This run uses the ASAP7 PDK with modified .lib files. The gates' delay, capacitance and power values were changed, so the results differ from those of the original ASAP7. The other PDK files (.lef, .gds, wire RC) are unchanged.

File: config.mk
export PLATFORM = asap7
export DESIGN_NAME = pc_unit
export DESIGN_NICKNAME = d
export VERILOG_FILES = /design/src/rtl/pc_unit.sv
export SDC_FILE = /design/constraint.sdc
export NUM_CORES = 1
export LEC_CHECK = 0
export ABC_CLOCK_PERIOD_IN_PS = 1135
export BC_NLDM_LIB_FILES = /design/modified/asap7sc7p5t_AO_RVT_FF_nldm_211120.lib /design/modified/asap7sc7p5t_INVBUF_RVT_FF_nldm_220122.lib /design/modified/asap7sc7p5t_OA_RVT_FF_nldm_211120.lib /design/modified/asap7sc7p5t_SIMPLE_RVT_FF_nldm_211120.lib /design/modified/asap7sc7p5t_SEQ_RVT_FF_nldm_220123.lib
export BUFFER_PORTS_ARGS = -buffer_cell BUFx2_ASAP7_75t_R
export CAP_MARGIN = 20
export CORE_MARGIN = 1.2
export CORE_UTILIZATION = 25
export CORNER = BC
export DETAILED_ROUTE_END_ITERATION = 12
export GPL_ROUTABILITY_DRIVEN = 0
export PLACE_DENSITY_LB_ADDON = 0.2
export SYNTH_ARGS = -nofsm -noshare
export SYNTH_HDL_FRONTEND = slang
export SYNTH_SLANG_ARGS = --single-unit
File: constraint.sdc
# times in ps, capacitances in fF
create_clock -name clk -period 1135 [get_ports clk]
set_clock_uncertainty 5 [all_clocks]
set_input_delay 170.25 -clock clk [delete_from_list [all_inputs] [get_ports clk]]
set_output_delay 170.25 -clock clk [all_outputs]
set_load 5 [all_outputs]
File: src/rtl/pc_unit.sv
// Program-counter unit: next-PC selection, RUN/EXC exception state
// machine and a small circular return-address stack.
//
//   state | meaning
//   RUN   | normal instruction flow; exc enters EXC
//   EXC   | inside handler; exc ignored, eret returns to epc
module pc_unit #(
    parameter int          WIDTH        = 32,
    parameter logic [31:0] RESET_VECTOR = 32'h0000_0000,
    parameter logic [31:0] EXC_VECTOR   = 32'h0000_0080,
    parameter int          RAS_DEPTH    = 4
) (
    input  logic             clk,
    input  logic             reset,
    input  logic             stall,
    input  logic             pcsrc,
    input  logic             jump,
    input  logic             jr,
    input  logic             link,
    input  logic             ret,
    input  logic             exc,
    input  logic             eret,
    input  logic [25:0]      instr,
    input  logic [WIDTH-1:0] rs_val,
    output logic [WIDTH-1:0] pc,
    output logic [WIDTH-1:0] pcplus4,
    output logic [WIDTH-1:0] epc,
    output logic             in_exc,
    output logic             ras_empty,
    output logic             ras_full
);

    localparam int PW = $clog2(RAS_DEPTH);
    localparam int CW = PW + 1;

    typedef enum logic {RUN, EXC} state_t;

    state_t           state, state_n;
    logic [WIDTH-1:0] pc_n, epc_n, br_tgt, j_tgt, ras_top;
    logic [WIDTH-1:0] ras_mem [RAS_DEPTH];
    logic [PW-1:0]    wp;
    logic [CW-1:0]    cnt;
    logic             push, pop;

    assign pcplus4   = pc + WIDTH'(4);
    assign br_tgt    = pcplus4 + {{(WIDTH-18){instr[15]}}, instr[15:0], 2'b00};
    assign j_tgt     = {pcplus4[WIDTH-1:28], instr, 2'b00};
    // wp points at the next free slot, so the top is one below it
    assign ras_top   = ras_mem[wp - PW'(1)];
    assign in_exc    = (state == EXC);
    assign ras_empty = (cnt == '0);
    assign ras_full  = (cnt == CW'(RAS_DEPTH));

    // Architectural state register: pc, epc and FSM state
    always_ff @(posedge clk) begin
        if (reset) begin
            state <= RUN;
            pc    <= WIDTH'(RESET_VECTOR);
            epc   <= '0;
        end else begin
            state <= state_n;
            pc    <= pc_n;
            epc   <= epc_n;
        end
    end

    // Next-PC selection in priority order; exception entry beats stall
    always_comb begin
        state_n = state;
        pc_n    = pc;
        epc_n   = epc;
        push    = 1'b0;
        pop     = 1'b0;
        if (state == RUN && exc) begin
            state_n = EXC;
            epc_n   = pc;
            pc_n    = WIDTH'(EXC_VECTOR);
        end else if (stall) begin
            pc_n = pc;
        end else if (state == EXC && eret) begin
            state_n = RUN;
            pc_n    = epc;
        end else if (jr) begin
            pc_n = rs_val;
            if (link) begin
                push = 1'b1;
            end else if (ret && !ras_empty) begin
                pop  = 1'b1;
                pc_n = ras_top;
            end
        end else if (jump) begin
            pc_n = j_tgt;
            push = link;
        end else if (pcsrc) begin
            pc_n = br_tgt;
        end else begin
            pc_n = pcplus4;
        end
    end

    // RAS pointer and occupancy; a push when full overwrites the oldest entry
    always_ff @(posedge clk) begin
        if (reset) begin
            wp  <= '0;
            cnt <= '0;
        end else if (push) begin
            wp <= wp + PW'(1);
            if (!ras_full) cnt <= cnt + CW'(1);
        end else if (pop) begin
            wp  <= wp - PW'(1);
            cnt <= cnt - CW'(1);
        end
    end

    // RAS storage; contents are don't-care after reset
    always_ff @(posedge clk) begin
        if (!reset && push) ras_mem[wp] <= pcplus4;
    end

endmodule

File: asap7_excerpts/config.mk
# Some lines of asap7/config.mk
# The design's config.mk overrides what is set with ?=.
export DONT_USE_CELLS          = *x1p*_ASAP7* *xp*_ASAP7*
export DONT_USE_CELLS          += SDF* ICG*
export IO_PLACER_H             ?= M4
export IO_PLACER_V             ?= M5
export PLACE_DENSITY ?= 0.60
export MIN_ROUTING_LAYER       ?= M2
export MIN_CLK_ROUTING_LAYER   ?= M4
export MAX_ROUTING_LAYER       ?= M7
File: asap7_excerpts/tech.lef
# Some lines of asap7/lef/asap7_tech_1x_201209.lef
LAYER M1
  TYPE ROUTING ;
  DIRECTION VERTICAL ;
  PITCH 0.036 ;
  WIDTH 0.018 ;
END M1
LAYER M2
  TYPE ROUTING ;
  DIRECTION HORIZONTAL ;
  WIDTH 0.018 ;
  PITCH 0.045 0.036 ;
END M2
LAYER M3
  TYPE ROUTING ;
  DIRECTION VERTICAL ;
  PITCH 0.036 ;
  WIDTH 0.018 ;
END M3
LAYER M4
  TYPE ROUTING ;
  DIRECTION HORIZONTAL ;
  PITCH 0.048 ;
  WIDTH 0.024 ;
END M4
LAYER M5
  TYPE ROUTING ;
  DIRECTION VERTICAL ;
  PITCH 0.048 ;
  WIDTH 0.024 ;
END M5
LAYER M6
  TYPE ROUTING ;
  DIRECTION HORIZONTAL ;
  PITCH 0.064 ;
  WIDTH 0.032 ;
END M6
LAYER M7
  TYPE ROUTING ;
  DIRECTION VERTICAL ;
  PITCH 0.064 ;
  WIDTH 0.032 ;
  TYPE ROUTING ;
  DIRECTION VERTICAL ;
END M7
# Some lines of asap7/lef/asap7sc7p5t_28_R_1x_220121a.lef
SITE asap7sc7p5t
  CLASS CORE ;
  SIZE 0.054 BY 0.270 ;
END asap7sc7p5t
File: asap7_excerpts/setRC.tcl
# Some lines of asap7/setRC.tcl
# Resistance in kohm and capacitance in fF, per um of wire. Final timing uses extracted values instead.
set_layer_rc -layer M2 -resistance 4.62311E-02 -capacitance 1.84542E-01
set_layer_rc -layer M3 -resistance 3.63251E-02 -capacitance 1.53955E-01
set_layer_rc -layer M4 -resistance 2.03083E-02 -capacitance 1.89434E-01
set_layer_rc -layer M5 -resistance 1.93005E-02 -capacitance 1.71593E-01
set_layer_rc -layer M6 -resistance 1.18619E-02 -capacitance 1.76146E-01
set_layer_rc -layer M7 -resistance 1.25311E-02 -capacitance 1.47030E-01
set_wire_rc -signal -resistance 3.23151E-02 -capacitance 1.73323E-01
set_wire_rc -clock -resistance 5.13971E-02 -capacitance 1.44549E-01
File: asap7_excerpts/modified/cells.lib
/* modified .lib (not the original values) */
/* An excerpt, not the whole library; the values are the modified ones that the flow read. It holds,
   for a selection of cell families, the type with the most total area after synthesis of run 1. It
   also covers part of the worst setup path after synthesis of run 1. Some of that path's arcs have
   their delay table, with only the index points near the path's slews and loads. Where several
   tables fit an arc's edges, the slowest sets its delay; tables that set no delay on this path are
   left out. Further tables are examples, with their first few index points only. Units and nominal
   conditions, the same in each file, are given once. Everything else is left out. */
/* /design/modified/asap7sc7p5t_AO_RVT_FF_nldm_211120.lib (modified) */
library (asap7sc7p5t_AO_RVT_FF_nldm_211120) {
  delay_model : table_lookup;
  capacitive_load_unit (1,ff);
  leakage_power_unit : "1pW";
  time_unit : "1ps";
  voltage_unit : "1V";
  input_threshold_pct_fall : 50;
  input_threshold_pct_rise : 50;
  nom_voltage : 0.77;
  output_threshold_pct_fall : 50;
  output_threshold_pct_rise : 50;
  slew_lower_threshold_pct_fall : 10;
  slew_lower_threshold_pct_rise : 10;
  slew_upper_threshold_pct_fall : 90;
  slew_upper_threshold_pct_rise : 90;
  lu_table_template (delay_template_7x7_x1) {
    variable_1 : input_net_transition;
    variable_2 : total_output_net_capacitance;
  }
  power_lut_template (power_template_7x7_x1) {
    variable_1 : input_transition_time;
    variable_2 : total_output_net_capacitance;
  }
  cell (AO21x1_ASAP7_75t_R) {
    area : 0.08748;
    leakage_power () {
      value : 37.7269;
    }
    pin (Y) {
      direction : output;
      function : "(A1 * A2) + (B)";
      internal_power () {
        related_pin : "B";
        when : "(!A1 * !A2)";
        rise_power (power_template_7x7_x1) {
          index_1 ("5, 10, 20");
          index_2 ("0.72, 1.44, 2.88");
          values ( \
            "0.0722465, 0.0756453, 0.0785929", \
            "0.0687776, 0.0715743, 0.0746251", \
            "0.0667464, 0.0692816, 0.0725035" \
          );
        }
      }
    }
    pin (A1) {
      direction : input;
      capacitance : 0.874211;
    }
    pin (A2) {
      direction : input;
      capacitance : 0.894184;
    }
    pin (B) {
      direction : input;
      capacitance : 0.894593;
    }
  }
  cell (AO22x1_ASAP7_75t_R) {
    area : 0.13122;
    pin (Y) {
      direction : output;
      function : "(A1 * A2) + (B1 * B2)";
      timing () {
        related_pin : "B1";
        timing_sense : positive_unate;
        timing_type : combinational;
        when : "(!A1 * A2 * B2)";
        cell_rise (delay_template_7x7_x1) {
          index_1 ("5, 10, 20");
          index_2 ("0.72, 1.44, 2.88");
          values ( \
            "15.7744, 18.4085, 22.9567", \
            "16.7324, 19.3615, 23.9107", \
            "18.5134, 21.1594, 25.7272" \
          );
        }
      }
    }
    pin (A1) {
      direction : input;
      capacitance : 0.585321;
    }
    pin (A2) {
      direction : input;
      capacitance : 0.636041;
    }
    pin (B1) {
      direction : input;
      capacitance : 0.619675;
    }
    pin (B2) {
      direction : input;
      capacitance : 0.657242;
    }
  }
}
/* /design/modified/asap7sc7p5t_INVBUF_RVT_FF_nldm_220122.lib (modified) */
library (asap7sc7p5t_INVBUF_RVT_FF_nldm_211120) {
  lu_table_template (delay_template_7x7_x1) {
    variable_1 : input_net_transition;
    variable_2 : total_output_net_capacitance;
  }
  cell (BUFx2_ASAP7_75t_R) {
    area : 0.0729;
    leakage_power () {
      value : 37.4008;
    }
    pin (Y) {
      direction : output;
      function : "A";
      timing () {
        related_pin : "A";
        timing_sense : positive_unate;
        timing_type : combinational;
        cell_rise (delay_template_7x7_x1) {
          index_1 ("80, 160");
          index_2 ("5.76, 11.52");
          values ( \
            "38.442, 47.6925", \
            "46.1806, 55.4239" \
          );
        }
      }
    }
    pin (A) {
      direction : input;
      capacitance : 0.646287;
    }
  }
  cell (INVx1_ASAP7_75t_R) {
    area : 0.04374;
    leakage_power () {
      value : 13.6988;
    }
    pin (Y) {
      direction : output;
      function : "!A";
      timing () {
        related_pin : "A";
        timing_sense : negative_unate;
        timing_type : combinational;
        cell_rise (delay_template_7x7_x1) {
          index_1 ("40, 80, 160");
          index_2 ("2.88, 5.76");
          values ( \
            "36.4492, 52.0346", \
            "49.0637, 70.0456", \
            "66.3998, 95.0293" \
          );
        }
      }
    }
    pin (A) {
      direction : input;
      capacitance : 0.977714;
    }
  }
}
/* /design/modified/asap7sc7p5t_OA_RVT_FF_nldm_211120.lib (modified) */
library (asap7sc7p5t_OA_RVT_FF_nldm_211120) {
  lu_table_template (delay_template_7x7_x1) {
    variable_1 : input_net_transition;
    variable_2 : total_output_net_capacitance;
  }
  power_lut_template (power_template_7x7_x1) {
    variable_1 : input_transition_time;
    variable_2 : total_output_net_capacitance;
  }
  cell (OA211x2_ASAP7_75t_R) {
    area : 0.11664;
    leakage_power () {
      value : 60.4285;
    }
    pin (Y) {
      direction : output;
      function : "(A1 * B * C) + (A2 * B * C)";
      internal_power () {
        related_pin : "C";
        when : "(!A1 * A2 * B)";
        rise_power (power_template_7x7_x1) {
          index_1 ("5, 10");
          index_2 ("1.44, 2.88");
          values ( \
            "0.210428, 0.215929", \
            "0.208476, 0.213791" \
          );
        }
      }
    }
    pin (A1) {
      direction : input;
      capacitance : 0.730574;
    }
    pin (A2) {
      direction : input;
      capacitance : 0.770066;
    }
    pin (B) {
      direction : input;
      capacitance : 0.589973;
    }
    pin (C) {
      direction : input;
      capacitance : 0.603802;
    }
  }
  cell (OA21x2_ASAP7_75t_R) {
    area : 0.10206;
    pin (Y) {
      direction : output;
      function : "(A1 * B) + (A2 * B)";
      timing () {
        related_pin : "A1";
        timing_sense : positive_unate;
        timing_type : combinational;
        cell_rise (delay_template_7x7_x1) {
          index_1 ("20, 40, 80");
          index_2 ("1.44, 2.88");
          values ( \
            "23.0938, 26.0005", \
            "27.8588, 30.8382", \
            "34.1832, 37.203" \
          );
        }
      }
    }
    pin (A1) {
      direction : input;
      capacitance : 0.834782;
    }
    pin (A2) {
      direction : input;
      capacitance : 0.875462;
    }
    pin (B) {
      direction : input;
      capacitance : 0.859033;
    }
  }
}
/* /design/modified/asap7sc7p5t_SIMPLE_RVT_FF_nldm_211120.lib (modified) */
library (asap7sc7p5t_SIMPLE_RVT_FF_nldm_250407) {
  lu_table_template (delay_template_7x7) {
    variable_1 : input_net_transition;
    variable_2 : total_output_net_capacitance;
  }
  cell (AND2x2_ASAP7_75t_R) {
    area : 0.08748;
    cell_leakage_power : 38.3836;
    leakage_power () {
      value : 38.3836;
    }
    pin (Y) {
      direction : output;
      function : "(A * B)";
    }
    pin (A) {
      direction : input;
      capacitance : 0.627735;
    }
    pin (B) {
      direction : input;
      capacitance : 0.640482;
    }
  }
  cell (AND5x1_ASAP7_75t_R) {
    area : 0.11664;
    pin (Y) {
      direction : output;
      function : "(A * B * C * D * E)";
      timing () {
        related_pin : "E";
        timing_sense : positive_unate;
        timing_type : combinational;
        cell_rise (delay_template_7x7) {
          index_1 ("20, 40");
          index_2 ("5.76, 11.52, 23.04");
          values ( \
            "66.9149, 90.6219, 136.045", \
            "69.1494, 92.9374, 138.359" \
          );
        }
      }
    }
    pin (A) {
      direction : input;
      capacitance : 0.628017;
    }
    pin (B) {
      direction : input;
      capacitance : 0.578353;
    }
    pin (C) {
      direction : input;
      capacitance : 0.576785;
    }
    pin (D) {
      direction : input;
      capacitance : 0.576427;
    }
    pin (E) {
      direction : input;
      capacitance : 0.62205;
    }
  }
  cell (FAx1_ASAP7_75t_R) {
    area : 0.20412;
    cell_leakage_power : 72.715;
    leakage_power () {
      value : 72.715;
    }
    pin (CON) {
      direction : output;
      function : "(!A * !B) + (!A * !CI) + (!B * !CI)";
      timing () {
        related_pin : "CI";
        timing_sense : negative_unate;
        timing_type : combinational;
        when : "(!A * B)";
        cell_rise (delay_template_7x7) {
          index_1 ("20, 40, 80");
          index_2 ("1.44, 2.88");
          values ( \
            "32.1514, 43.3726", \
            "40.8184, 52.707", \
            "52.9969, 68.384" \
          );
        }
      }
    }
    pin (SN) {
      direction : output;
      function : "(A * B * !CI) + (A * !B * CI) + (!A * B * CI) + (!A * !B * !CI)";
    }
    pin (A) {
      direction : input;
      capacitance : 2.84016;
    }
    pin (B) {
      direction : input;
      capacitance : 3.11635;
    }
    pin (CI) {
      direction : input;
      capacitance : 2.29529;
    }
  }
  cell (NAND2x1_ASAP7_75t_R) {
    area : 0.08748;
    cell_leakage_power : 28.4789;
    leakage_power () {
      value : 28.4789;
    }
    pin (Y) {
      direction : output;
      function : "(!A) + (!B)";
      timing () {
        related_pin : "A";
        timing_sense : negative_unate;
        timing_type : combinational;
        cell_rise (delay_template_7x7) {
          index_1 ("5, 10");
          index_2 ("0.72, 1.44");
          values ( \
            "10.2365, 12.8795", \
            "12.4001, 15.0588" \
          );
        }
      }
    }
    pin (A) {
      direction : input;
      capacitance : 1.04661;
    }
    pin (B) {
      direction : input;
      capacitance : 1.04813;
    }
  }
  cell (NOR2x1_ASAP7_75t_R) {
    area : 0.08748;
    cell_leakage_power : 18.3492;
    leakage_power () {
      value : 18.3492;
    }
    pin (Y) {
      direction : output;
      function : "(!A * !B)";
      timing () {
        related_pin : "A";
        timing_sense : negative_unate;
        timing_type : combinational;
        cell_rise (delay_template_7x7) {
          index_1 ("5, 10");
          index_2 ("0.72, 1.44, 2.88");
          values ( \
            "12.8365, 16.4104, 23.4004", \
            "15.1422, 18.8302, 25.8552" \
          );
        }
      }
    }
    pin (A) {
      direction : input;
      capacitance : 1.15481;
    }
    pin (B) {
      direction : input;
      capacitance : 1.17044;
    }
  }
  cell (OR2x2_ASAP7_75t_R) {
    area : 0.08748;
    pin (Y) {
      direction : output;
      function : "(A) + (B)";
      timing () {
        related_pin : "B";
        timing_sense : positive_unate;
        timing_type : combinational;
        cell_rise (delay_template_7x7) {
          index_1 ("80, 160");
          index_2 ("1.44, 2.88, 5.76");
          values ( \
            "35.3367, 38.6631, 44.3203", \
            "43.9274, 47.6137, 53.5123" \
          );
        }
      }
    }
    pin (A) {
      direction : input;
      capacitance : 0.608566;
    }
    pin (B) {
      direction : input;
      capacitance : 0.606365;
    }
  }
  cell (OR3x1_ASAP7_75t_R) {
    area : 0.08748;
    cell_leakage_power : 36.4034;
    leakage_power () {
      value : 36.4034;
    }
    pin (Y) {
      direction : output;
      function : "(A) + (B) + (C)";
    }
    pin (A) {
      direction : input;
      capacitance : 0.692917;
    }
    pin (B) {
      direction : input;
      capacitance : 0.649978;
    }
    pin (C) {
      direction : input;
      capacitance : 0.685044;
    }
  }
  cell (XNOR2x2_ASAP7_75t_R) {
    area : 0.16038;
    cell_leakage_power : 71.0079;
    leakage_power () {
      value : 71.0079;
    }
    pin (Y) {
      direction : output;
      function : "(A * B) + (!A * !B)";
    }
    pin (A) {
      direction : input;
      capacitance : 1.23375;
    }
    pin (B) {
      direction : input;
      capacitance : 1.15635;
    }
  }
  cell (XOR2x2_ASAP7_75t_R) {
    area : 0.16038;
    pin (Y) {
      direction : output;
      function : "(A * !B) + (!A * B)";
      timing () {
        related_pin : "A";
        timing_sense : non_unate;
        timing_type : combinational;
        cell_fall (delay_template_7x7) {
          index_1 ("40, 80");
          index_2 ("2.88, 5.76, 11.52");
          values ( \
            "49.4577, 56.2112, 67.8149", \
            "61.6052, 68.5611, 80.4156" \
          );
        }
      }
    }
    pin (A) {
      direction : input;
      capacitance : 1.13524;
    }
    pin (B) {
      direction : input;
      capacitance : 1.23318;
    }
  }
}
/* /design/modified/asap7sc7p5t_SEQ_RVT_FF_nldm_220123.lib (modified) */
library (asap7sc7p5t_SEQ_RVT_FF_nldm_220123) {
  lu_table_template (delay_template_7x7) {
    variable_1 : input_net_transition;
    variable_2 : total_output_net_capacitance;
  }
  power_lut_template (passive_power_template_7x1) {
    variable_1 : input_transition_time;
  }
  cell (DFFHQNx1_ASAP7_75t_R) {
    area : 0.2916;
    leakage_power () {
      value : 55.7583;
    }
    pin (QN) {
      direction : output;
      function : "IQN";
      timing () {
        related_pin : "CLK";
        timing_sense : non_unate;
        timing_type : rising_edge;
        cell_rise (delay_template_7x7) {
          index_1 ("5, 10, 20");
          index_2 ("5.76, 11.52");
          values ( \
            "91.4196, 119.666", \
            "94.1805, 122.45", \
            "98.7462, 126.99" \
          );
        }
      }
    }
    pin (CLK) {
      direction : input;
      capacitance : 0.704713;
      internal_power () {
        when : "(!D * !QN)";
        fall_power (passive_power_template_7x1) {
          index_1 ("5, 10, 20");
          values ( \
            "0.481759, 0.47787, 0.474409" \
          );
        }
      }
    }
    pin (D) {
      direction : input;
      capacitance : 0.838823;
    }
    ff (IQN,IQNN) {
      clocked_on : "CLK";
      next_state : "!D";
    }
  }
}
# results with the modified .lib
**Word level (Yosys, flattened, before mapping)**

Memory sizes are Yosys's and may differ from the RTL's.
Cells that the tools add are included.

- Memories: 1
- Bits in registers: 70
- Logic and storage cells: 59
- Bits of input ports: 68
- Bits in writable memories: 128

Memory list:

| memory | words | width | read ports | clocked after memory_dff | write ports | RTL line | RTL |
|---|---|---|---|---|---|---|---|
| ras_mem | 4 | 32 | 1 | 0 | 1 | 40 | `logic [WIDTH-1:0] ras_mem [RAS_DEPTH];` |

- Reductions and logical operators: 12
- Mux-type cells: 30
- Equal/unequal tests: 3
- Bitwise logic cells: 1
- Add/subtract/negate cells: 6

Operator list:

| kind | count |
|---|---|
| $mux W32 | 6 |
| $add A32 B3 Y32 const B | 1 |
| $add A32 B32 Y32 | 1 |
| $mux W1 | 17 |
| $mux W8 | 2 |
| $mux W3 | 3 |
| $logic_and A1 B1 Y1 | 4 |
| $mux W2 | 2 |
| $reduce_and A2 Y1 | 2 |
| $reduce_bool A2 Y1 | 2 |
| $add A3 B1 Y3 const B | 1 |
| $eq A3 B3 Y1 const B | 1 |
| $logic_not A3 Y1 | 1 |
| $sub A3 B1 Y3 const B | 1 |
| $add A2 B1 Y2 const B | 1 |
| $logic_not A1 Y1 | 2 |
| $ne A2 B1 Y1 const B | 1 |
| $ne A2 B2 Y1 const B | 1 |
| $reduce_or A2 Y1 | 1 |
| $sub A2 B1 Y2 const B | 1 |
| $not A1 Y1 | 1 |

**Depth between registers and ports, before layout**

Gate-level depths: netlist of run 1.

- Depth in word-level cells: 11
- Mapped depth: 17
- Gate-level depth less buffers: 14

**Worst setup path after synthesis of run 1**

OpenSTA, ideal clock, no wires.

- Kind: reg-to-reg
- Start point: register pc[2]
- End point: register pc[27]
- Buffers on the path: 1
- Clock period less this slack: 684.2 ps
- Stages on the path, launching flop included: 16
- Arrival time: 652.1 ps
- Setup slack: 450.8 ps
- Setup time: 27.1 ps
- Cells stage by stage: DFFHQNx1 BUFx2 XOR2x2 INVx1 FAx1 FAx1 OR2x2 AO22x1 AO211x2 AO21x1 AO21x1 AO221x1 AND5x1 OA21x2 XNOR2x2 AO21x1

- Word-level cells in the longest chain between the ends: 6

Ends and longest elaborated chain:

| element | RTL line | RTL |
|---|---|---|
| from (decl) | 25 | `output logic [WIDTH-1:0] pc,` |
| from (signal assigned) | 58 | `pc <= WIDTH'(RESET_VECTOR);` |
| from (signal assigned) | 62 | `pc <= pc_n;` |
| $add A32 B3 Y32 | 45 | `assign pcplus4 = pc + WIDTH'(4);` |
| named net pcplus4[3] | 26 | `output logic [WIDTH-1:0] pcplus4,` |
| $add A32 B32 Y32 | 46 | `assign br_tgt = pcplus4 + {{(WIDTH-18){instr[15]}}, instr[15:0], 2'b00};` |
| $mux W32 | 94 | `end else if (pcsrc) begin` |
| $mux W32 | 91 | `end else if (jump) begin` |
| $mux W32 | 83 | `end else if (jr) begin` |
| $mux W32 | 80 | `end else if (state == EXC && eret) begin` |

The timed path passes the listed nets, and every way through them passes these cells.
A chain may end at the register's enable or synchronous reset.

**Worst setup path after layout of run 1**

- Start point: register pc[2]
- End point: output pcplus4[31]

- Word-level cells in the longest chain between the ends: 1

Ends and longest elaborated chain:

| element | RTL line |
|---|---|
| $add A32 B3 Y32 | 45 |
| to (decl) | 26 |

Every way passes these cells.

**The excerpt's cells in the synthesized netlist of run 1**

Cells by type:

| cell | count | area of all instances (µm²) |
|---|---|---|
| DFFHQNx1 | 198 | 57.737 |
| OA211x2 | 156 | 18.196 |
| AO21x1 | 194 | 16.971 |
| NAND2x1 | 162 | 14.172 |
| BUFx2 | 142 | 10.352 |
| OR3x1 | 100 | 8.748 |
| AND2x2 | 98 | 8.573 |
| NOR2x1 | 97 | 8.486 |
| OA21x2 | 82 | 8.369 |
| INVx1 | 175 | 7.654 |
| XNOR2x2 | 42 | 6.736 |
| OR2x2 | 30 | 2.624 |
| AND5x1 | 9 | 1.050 |
| AO22x1 | 8 | 1.050 |
| XOR2x2 | 6 | 0.962 |
| FAx1 | 2 | 0.408 |
| other types (32) | 252 | 31.726 |
| all cells | 1753 | 203.814 |

**Slew, load and delay along the worst setup path after synthesis of run 1**

OpenSTA, ideal clock, no wires.

- Kind: reg-to-reg
- Launch clock arrival: 0.0 ps

Arcs:

| cell | timing arc | edge in and out | slew at the input (ps) | fanout | load capacitance (fF) | cell delay (ps) |
|---|---|---|---|---|---|---|
| DFFHQNx1 | CLK->QN | rise->rise | 0.0 | 5 | 8.00 | 99.6 |
| BUFx2 | A->Y | rise->rise | 96.6 | 10 | 10.21 | 47.2 |
| XOR2x2 | A->Y | rise->fall | 41.0 | 7 | 9.47 | 64.0 |
| INVx1 | A->Y | fall->rise | 44.3 | 1 | 3.11 | 39.1 |
| FAx1 | B->CON | rise->fall | 48.9 | 3 | 3.95 | 55.8 |
| FAx1 | CI->CON | fall->rise | 75.6 | 3 | 2.45 | 62.2 |
| OR2x2 | B->Y | rise->rise | 99.3 | 1 | 0.62 | 35.5 |
| AO22x1 | B1->Y | rise->rise | 11.1 | 2 | 2.43 | 22.7 |
| AO211x2 | A1->Y | rise->rise | 20.2 | 2 | 1.92 | 27.2 |
| AO21x1 | A1->Y | rise->rise | 12.0 | 3 | 2.43 | 19.5 |
| AO21x1 | A2->Y | rise->rise | 18.5 | 5 | 5.30 | 29.9 |
| AO221x1 | B2->Y | rise->rise | 36.0 | 4 | 3.61 | 32.3 |
| AND5x1 | E->Y | rise->rise | 27.4 | 1 | 0.82 | 47.4 |
| OA21x2 | A1->Y | rise->rise | 20.5 | 1 | 1.16 | 22.6 |
| XNOR2x2 | B->Y | rise->rise | 9.6 | 1 | 0.87 | 32.6 |
| AO21x1 | A1->Y | rise->rise | 12.1 | 1 | 0.84 | 14.6 |

- Arrival time: 652.1 ps
- Required time: 1102.9 ps
- Setup slack: 450.8 ps

# results with the modified .lib
==> results of run 1 <==
[cells by family (layout without fill, tap and decap cells)]
family,count (synthesis),after routing
AOI/OAI and AO/OA,549,549
xor gates and xnor gates,49,49
adders and majority gates,2,2
buffers and inverters,335,402
DFF,198,198
and+or+nand+nor,620,620
[critical path, cell delays in order, from the launching register on]
cell and delay [ps]:
DFFHQNx1 135, OR4x1 101, OR3x1 73, OR3x2 62, OR4x2 57, OR4x1 47, OR2x2 30, XNOR2x2 38
INVx1 39, BUFx2 40
[through the flow]
| step | hold slack [ps] | setup WS [ps] | instance area [um2] |
|---|---|---|---|
| 2_1_floorplan | 67.5 | 451 | 204 |
| 3_3_place_gp | 68.8 | 338 | 214 |
| 3_5_place_dp | 69.4 | 332 | 214 |
| 4_1_cts | 70.3 | 235 | 222 |
| 5_1_grt | 71.9 | 211 | 222 |
| 6_report | 69.6 | 238 | 222 |
[layer usage]
layer	global-route usage [%]	vias up
M1	-	6174
M2	19.4	9488
M3	16.8	886
M4	2.10	117
M5	2.05	0
M6	0	0
M7	0	-
[power by group]
| group | leakage [nW] | internal [W] | switching [W] | total (W) |
|---|---|---|---|---|
| Sequential | 11.4 | 0.000219 | 0.0000424 | 0.000262 |
| Combinational | 49.7 | 0.000111 | 0.000172 | 0.000283 |
| Clock | 2.76 | 0.0000836 | 0.000158 | 0.000242 |
[sequential cells by signal, indices dropped and copies added (netlist names)]
name     count
ras_mem    128
epc         32
pc          32
cnt          3
wp           2
in_exc       1
[placed cells by master (no fill, tap or decap), types with 30 or more instances in the layout]
cell type,Yosys,final
AND2x2,98,98
AND3x1,44,42
AO21x1,194,194
BUFx2,142,166
DFFHQNx1,198,196
INVx1,175,173
NAND2x1,162,162
NOR2x1,97,97
OA211x2,156,156
OA21x2,82,82
OR2x2,30,30
OR3x1,100,100
XNOR2x2,42,42
[final cells by class]
type | count | area, um2
clock buffers | 17 | 5.31
clock inverters | 15 | 2.25
fillers | 3799 | 585
inverters | 180 | 8.00
multi-input cells | 1220 | 126
flip-flops and latches | 198 | 57.8
well taps | 263 | 7.67
repair buffers | 190 | 14.3
[worst paths after layout]
check                  end  slack [ps]  depth (start not counted)
max            pcplus4[31]         238                          9
min          ras_mem[3][3]          70                          2
max reg2reg         pc[30]         389                         12
min reg2reg  ras_mem[3][3]          70                          2
==> results.cfg, run 1 <==
[setup_path]
start_kind = flop
endpoint_kind = output pin
worstPathRequired_ps = 960
path_max_fanout = 14
r2r_start = pc[2]
crit_arrival_ps = 721
path_class = reg2out
startpoint = pc[2]

[drt]
drtIter0Drc = 297
viasPerCell = 8.00
drtAntennaViolNets = 0
firstDrtPassIters = 4
wl_m3_um = 3270
wl_um = 6760
highest_layer = M5
route.m4.wl_um = 479
wl_per_cell_um = 3.25
drc = 0
vias = 16700
wl_m2_um = 2850

[clocking]
clockBufferDepth = 2
postCtsSetupBuffers = 0
clkSinkCount = 198
cts-root-buf = BUFx8
tritoncts = built
insertion_delay_ps = 83
cts.htree.levels = 4
hold_buffers = 0
cts_buffers = 17
cts.repair.resized = 0
cts.clk_slew.worst_paths_ps = 20

[synth]
synth.distinct_cells = 48
synth_nets = 1823
synth_top_area_share_pct = 28.3
synth_comb_area_leader = compound AO/OA/AOI/OAI gates
synth_ff_type = DFFHQNx1
synthAdderAreaFrac_pct = 0.200
synth-seq-area-share_pct = 28.3
yosys_warnings = 1
async_reset_ff_share_pct = 0
synth_seq_cells = 198
yosys-top-cells-area = DFFHQNx1 28%, OA211x2 8.9%, AO21x1 8.3%
synth-simple-area-share_pct = 28.0
synthMostInstantiatedCell = DFFHQNx1
syn_inst = 1753
syn_area_um2 = 204
synth_compound_area_share_pct = 29.9
yosysTopAreaCell = DFFHQNx1
netlist_top_cells_count = 198 x DFFHQNx1, 194 x AO21x1, 175 x INVx1
synthXorXnorAreaFrac_pct = 3.86
synth.avg_cell_area_um2 = 0.116

[sta]
fin_setup_tns_ps = 0
max_freq_mhz = 1120
setup_viol = 0
worst_pin_slew_ps = 255
rsz0062_at_grt = false
slew_violations = 0
period_share_pct = 79.0
min_period_ps = 897
max-slew-margin-rel_pct = 20.3
hold_viol_final = 0

[placement]
io_buffers = 166
dp.cells = 2051
place_hpwl_um = 4870

[min_path]
hold_path_startpoint = ras_mem[3][3]
hp-class = reg2reg

[pwr]
p_per_area_mw_per_mm2 = 3550
max-vdd-ir-drop_mv = 1.96
finalPower_w = 0.000786
leakage_nw = 63.9

[floorplanning]
start_util_pct = 25.3
die_w_um = 31.0
core_area_um2 = 807
die_h_um = 31.0
pin_count = 167
fp.dieArea_um2 = 958
rows = 105

[final_layout]
fin_cells = 2083
drive_above_1_share_pct = 37.0
synthToLayoutAreaGrowth_pct = 8.73
utilization_pct = 27.5
finish.net_count = 1877
n_antenna_cell = 0

[global_routing]
grt_first_pass_wirelength_um = 9500
overflow = 0
grt_start_max_net_pins = 83
grt_use_total_pct = 8.31
grt_pass1_vias = 14500

[run_status]
run_status = completed

[flow_run]
maxCapViolations = 0
Power figures use the tool's default switching activity.
==> run 2, diff against run 1 <==
--- a/config.mk
+++ b/config.mk
@@ -5,7 +5,8 @@
 export SDC_FILE = /design/constraint.sdc
 export NUM_CORES = 1
 export LEC_CHECK = 0
-export ABC_CLOCK_PERIOD_IN_PS = 1135
+export ABC_AREA = 1
+export ABC_CLOCK_PERIOD_IN_PS = 790
 export BC_NLDM_LIB_FILES = /design/modified/asap7sc7p5t_AO_RVT_FF_nldm_211120.lib /design/modified/asap7sc7p5t_INVBUF_RVT_FF_nldm_220122.lib /design/modified/asap7sc7p5t_OA_RVT_FF_nldm_211120.lib /design/modified/asap7sc7p5t_SIMPLE_RVT_FF_nldm_211120.lib /design/modified/asap7sc7p5t_SEQ_RVT_FF_nldm_220123.lib
 export BUFFER_PORTS_ARGS = -buffer_cell BUFx2_ASAP7_75t_R
 export CAP_MARGIN = 20
==> constraint.sdc (replaced) <==
# times in ps, capacitances in fF
create_clock -name clk -period 790 [get_ports clk]
set_clock_uncertainty 5 [all_clocks]
set_input_delay 118.5 -clock clk [delete_from_list [all_inputs] [get_ports clk]]
set_output_delay 118.5 -clock clk [all_outputs]
set_load 5 [all_outputs]
# results with the modified .lib
==> run 2 against run 1 <==
  * Combinational power grew 16%
  * Via count fell by 6.5%
  * Non-clock buffer count grew 2
  * Sequential power is 32% higher
  * Clock power rose by 35%
  * Final area is 1.8% lower
  * Sequential cell count stayed put
  * Largest cell class unchanged
==> results.cfg, run 2 <==
[run_status]
run_status = completed

[setup_path]
crit_slowest_cell = DFFHQNx1
path_class = reg2out
worstPathRequired_ps = 667
crit_arrival_ps = 618
cp_num_buf_inv = 3
path_max_fanout = 7
endpoint_kind = output pin
cp_top_family = simple AND/OR/NAND/NOR gates
max_stage_delay_ps = 108
cpMostUsedCell = NAND2x1
start_kind = flop
path_cells = NOR2x1, NAND2x1, NOR2x1, NAND3x2, OR3x1, INVx1, NAND2x1, NAND2x1, INVx1, BUFx2

[drt]
drtAntennaViolNets = 0
wl_um = 6370
viasPerCell = 7.68
wl_per_cell_um = 3.14
drc = 0
drtIter0Drc = 282
vias = 15600
firstDrtPassIters = 4

[final_layout]
drive_above_1_share_pct = 27.2
finish.net_count = 1829
reg_top3 = ras_mem x128, epc x32, pc x32
largest-register = ras_mem
n_antenna_cell = 0
final_cell_mix = 228 x AO21x1, 218 x INVx1, 212 x NOR2x1
synthToLayoutAreaGrowth_pct = 10.8
largest_reg_flops = 128
layout_commonest_cell = AO21x1

[floorplanning]
fp.dieArea_um2 = 926
core_area_um2 = 778
pin_count = 167
rows = 103
die_h_um = 30.4
start_util_pct = 25.3
die_w_um = 30.4

[sta]
fin_setup_tns_ps = 0
rsz0062_at_grt = false
max_freq_mhz = 1350
setup_viol = 0
max-slew-margin-rel_pct = 24.7
slew_violations = 0
worst_pin_slew_ps = 241
period_share_pct = 93.8
hold_viol_final = 0
min_period_ps = 741

[synth]
synth_compound_area_share_pct = 37.2
synth-seq-area-share_pct = 29.4
synth_seq_cells = 198
synth_ff_type = DFFHQNx1
yosys-top-cells-area = DFFHQNx1 29%, AO21x1 10%, NOR2x1 9.5%
synthAdderAreaFrac_pct = 0.208
synth-simple-area-share_pct = 23.1
synth.distinct_cells = 41
synth.avg_cell_area_um2 = 0.119
yosys_warnings = 1
synth_comb_area_leader = compound AO/OA/AOI/OAI gates
syn_inst = 1650
synthMostInstantiatedCell = AO21x1
synthXorXnorAreaFrac_pct = 0.735
synth_nets = 1720
syn_area_um2 = 196
synth_top_area_share_pct = 29.4
yosysTopAreaCell = DFFHQNx1
async_reset_ff_share_pct = 0
netlist_top_cells_count = 228 x AO21x1, 225 x INVx1, 214 x NOR2x1

[clocking]
clockBufferDepth = 2
clkSinkCount = 198
tritoncts = built
insertion_delay_ps = 82
cts-root-buf = BUFx8
cts.clk_slew.worst_paths_ps = 16
cts_buffers = 17
cts.htree.levels = 4

[placement]
place_hpwl_um = 4800
io_buffers = 166

[global_routing]
grt_use_total_pct = 8.15
grt_pass1_vias = 13700
grt_start_max_net_pins = 65
grt_first_pass_wirelength_um = 9000
overflow = 0

[min_path]
hp-class = in2reg

[flow_run]
maxCapViolations = 0

[pwr]
finalPower_w = 0.00100
max-vdd-ir-drop_mv = 2.54
leakage_nw = 56.2
p_per_area_mw_per_mm2 = 4600
-- run 2: changes by cell type after synthesis, sizes merged, moves of 47 or more --
| cell | previous run | this run |
|---|---|---|
| NOR2 | 97 | 221 |
| OA21 | 82 | 143 |
| AOI21 | 17 | 79 |
| AND2 | 98 | 25 |
| OAI21 | 20 | 69 |
| OR3 | 101 | 3 |
| NAND2 | 164 | 117 |
| INV | 180 | 232 |
| OA211 | 156 | 8 |
| BUF | 155 | 102 |
-- run 2: where the power goes --
group          switching [W]  total [W]  internal, W
logic               0.000226   0.000329     0.000103
registers          0.0000459   0.000346     0.000300
clock network       0.000205   0.000327     0.000121
total               0.000478    0.00100     0.000524
-- run 2: metrics by stage --
stage	area, um2	setup slack (ps)	instances	utilization (%)	hold slack [ps]
finish	218	48.8	2027	28.0	54.5
global route	218	24.6	2027	28.0	47.9
CTS	218	46.5	2027	28.0	46.3
detailed placement	211	80.3	1993	27.1	68.9
global placement	211	86.3	1993	27.1	69.4
floorplan	196	174	1650	-	66.1
-- run 2: area by class of cell --
cell class | count | area [um2]
clock inverters | 10 | 1.08
repair buffers | 192 | 14.4
fillers | 3640 | 560
multi-input cells | 1118 | 121
well taps | 258 | 7.52
inverters | 232 | 10.4
clock buffers | 19 | 5.55
flip-flops and latches | 198 | 57.7
-- run 2: final timing paths --
check,cells after the start,from,to,slack (ps)
worst min register to register,1,epc[8],pc[8],69
worst max-delay path,10,pc[18],pcplus4[31],49
worst min-delay path,2,exc,in_exc,54
worst max register to register,17,pc[3],pc[26],106
-- run 2: timing repair --
action	4_1_cts	5_1_grt
setup endpoints to repair	3	0
hold buffers	0	0
setup buffers	5	0
endpoints found under the hold margin	0	0
gates resized for setup	0	0
-- run 2: metal layers --
metal | vias to the layer above | GRT usage (%) | routed length (um)
M5 | 0 | 1.83 | 178
M3 | 754 | 16.4 | 3060
M2 | 8892 | 18.8 | 2650
M4 | 148 | 2.61 | 486
M6 | 0 | 0 | 0
M7 | - | 0 | 0
M1 | 5780 | - | -
-- run 2: cells by family (layout without fill, tap and decap cells) --
kind of cell    after synthesis  count (layout)
flops                       198             198
compound gates              659             659
simple gates                448             448
buf+inv                     334             453
fa+ha+maj                     2               2
xor+xnor                      9               9
==> run 3, diff against run 2 <==
--- a/config.mk
+++ b/config.mk
@@ -10,6 +10,8 @@
 export BC_NLDM_LIB_FILES = /design/modified/asap7sc7p5t_AO_RVT_FF_nldm_211120.lib /design/modified/asap7sc7p5t_INVBUF_RVT_FF_nldm_220122.lib /design/modified/asap7sc7p5t_OA_RVT_FF_nldm_211120.lib /design/modified/asap7sc7p5t_SIMPLE_RVT_FF_nldm_211120.lib /design/modified/asap7sc7p5t_SEQ_RVT_FF_nldm_220123.lib
 export BUFFER_PORTS_ARGS = -buffer_cell BUFx2_ASAP7_75t_R
 export CAP_MARGIN = 20
+export CELL_PAD_IN_SITES_DETAIL_PLACEMENT = 0
+export CELL_PAD_IN_SITES_GLOBAL_PLACEMENT = 1
 export CORE_MARGIN = 1.2
 export CORE_UTILIZATION = 25
 export CORNER = BC
# results with the modified .lib
==> run 3 against run 2 <==
  * First-iteration DRC count grew 2.8%
  * Critical path depth shrank 1
  * Critical endpoint is now pcplus4[30]
  * Fmax shrank 1.3%
  * Sequential cell count is the same
  * Largest cell class unchanged
  * Worst hold slack lost 9.1 ps
  * Clock-buffer cell count shrank 1
  * Setup slack lost 9.5 ps
  * Global-route usage grew 0.21 points
  * Sequential share of layout area shrank 0.19 points
  * Final area grew 0.71%
==> results.cfg, run 3 (synthesized netlist as in run 2, its figures left out) <==
[floorplanning]
rows = 103
start_util_pct = 25.3
fp.dieArea_um2 = 926
die_w_um = 30.4
core_area_um2 = 778
pin_count = 167
die_h_um = 30.4

[placement]
place_hpwl_um = 4880
place_area_um2 = 211
dp.cells = 1994
io_buffers = 166

[drt]
wl_per_cell_um = 3.21
vias = 15600
drc = 0
drtAntennaViolNets = 0
drtIter0Drc = 290
wl_um = 6530
firstDrtPassIters = 6
viasPerCell = 7.66

[final_layout]
largest_reg_flops = 128
stdcell_area_um2 = 219
utilization_pct = 28.2
largest-register = ras_mem
finish.net_count = 1832
drive_above_1_share_pct = 27.6
synthToLayoutAreaGrowth_pct = 11.6
fin_cells = 2033
layout_commonest_cell = AO21x1
reg_top3 = ras_mem x128, epc x32, pc x32
final_cell_mix = 228 x AO21x1, 218 x INVx1, 210 x NOR2x1
n_antenna_cell = 0

[flow_run]
maxCapViolations = 0

[clocking]
cts.htree.levels = 4
cts-root-buf = BUFx8
cts_buffers = 17
tritoncts = built
clkSinkCount = 198
cts.clk_slew.worst_paths_ps = 19
hold_buffers = 0
insertion_delay_ps = 95
clockBufferDepth = 2

[sta]
rsz0062_at_grt = false
max_freq_mhz = 1330
worst_pin_slew_ps = 258
min_period_ps = 751
setup_viol = 0
slew_violations = 0
fin_setup_tns_ps = 0
period_share_pct = 95.0
hold_viol_final = 0
max-slew-margin-rel_pct = 19.4

[setup_path]
crit_arrival_ps = 627
cp_num_cells = 9
path_max_fanout = 7
worstPathRequired_ps = 667
rr_worst_depth = 14
cp_top_family = simple AND/OR/NAND/NOR gates
max_stage_delay_ps = 106
endpoint_kind = output pin
path_cells = NOR2x1, NAND2x1, NOR2x1, NAND3x2, NOR2x2, AO21x1, NAND2x1, INVx1, BUFx2
cp_num_buf_inv = 2
path_class = reg2out
crit_slowest_cell = DFFHQNx1
start_kind = flop

[pwr]
finalPower_w = 0.00103
p_per_area_mw_per_mm2 = 4720
max-vdd-ir-drop_mv = 2.36
leakage_nw = 56.8

[global_routing]
overflow = 0
grt_first_pass_wirelength_um = 9200
grt_use_total_pct = 8.36
grtUsagem3_pct = 16.4
grt_pass1_vias = 13800
grtUsagem4_pct = 2.54
grt_use_m2_pct = 19.8
gr-max-usage-layer = M2
grt_start_max_net_pins = 65

[min_path]
hp-class = in2reg
whs_path_depth = 3

[run_status]
run_status = completed
[run 3: changes by cell type in the layout (fill, tap and decap cells not counted), sizes merged]
cell	previous run	this run
CKINVDC	1	4
INV	241	242
BUF	211	213
[run 3: report_power, final]
part	internal [W]	switching [W]	total [W]	leakage, nW
clock network	0.000125	0.000234	0.000359	2.89
registers	0.000300	0.0000459	0.000346	10.7
logic	0.000103	0.000227	0.000330	43.2
[run 3: area by class of cell]
cell class	count	area, um2
Timing Repair Buffer	195	14.8
Sequential cell	198	57.7
Clock inverter	14	2.29
Fill cell	3678	559
Tap cell	258	7.52
Inverter	232	10.4
Multi-Input combinational cell	1118	121
Clock buffer	18	5.45
[run 3: what timing repair did]
action / in CTS / in global routing
setup buffers: 1 / 6
pin swaps: 1 / 1
gates resized for setup: 0 / 1
setup endpoints to repair: 1 / 5
cloned: 0 / 0
[run 3: metrics by stage]
| step | hold slack (ps) | setup WS (ps) |
|---|---|---|
| after detailed placement | 69.3 | 72.0 |
| after global routing | 40.0 | 7.11 |
| final | 45.4 | 39.3 |
| after floorplan | 66.1 | 174 |
| after global placement | 69.3 | 79.3 |
| after CTS | 41.3 | 6.94 |
[run 3: routing by layer]
layer	vias up	part of all wire, %	routed length [um]
M2	8838	43	2810
M3	785	47	3050
M7	-	0	0
M5	0	2.9	189
M4	155	7.3	475
M1	5788	-	-
M6	0	0	0
[run 3: worst paths after layout]
kind | from | end | slack (ps)
min | reset | cnt[1] | 45
max | pc[9] | pcplus4[30] | 39
max reg2reg | pc[6] | pc[28] | 116
min reg2reg | epc[8] | pc[8] | 68
[run 3: worst min-delay path, stage by stage]
cell and delay (ps):
BUFx2 19, AO21x1 15, AOI21x1 7
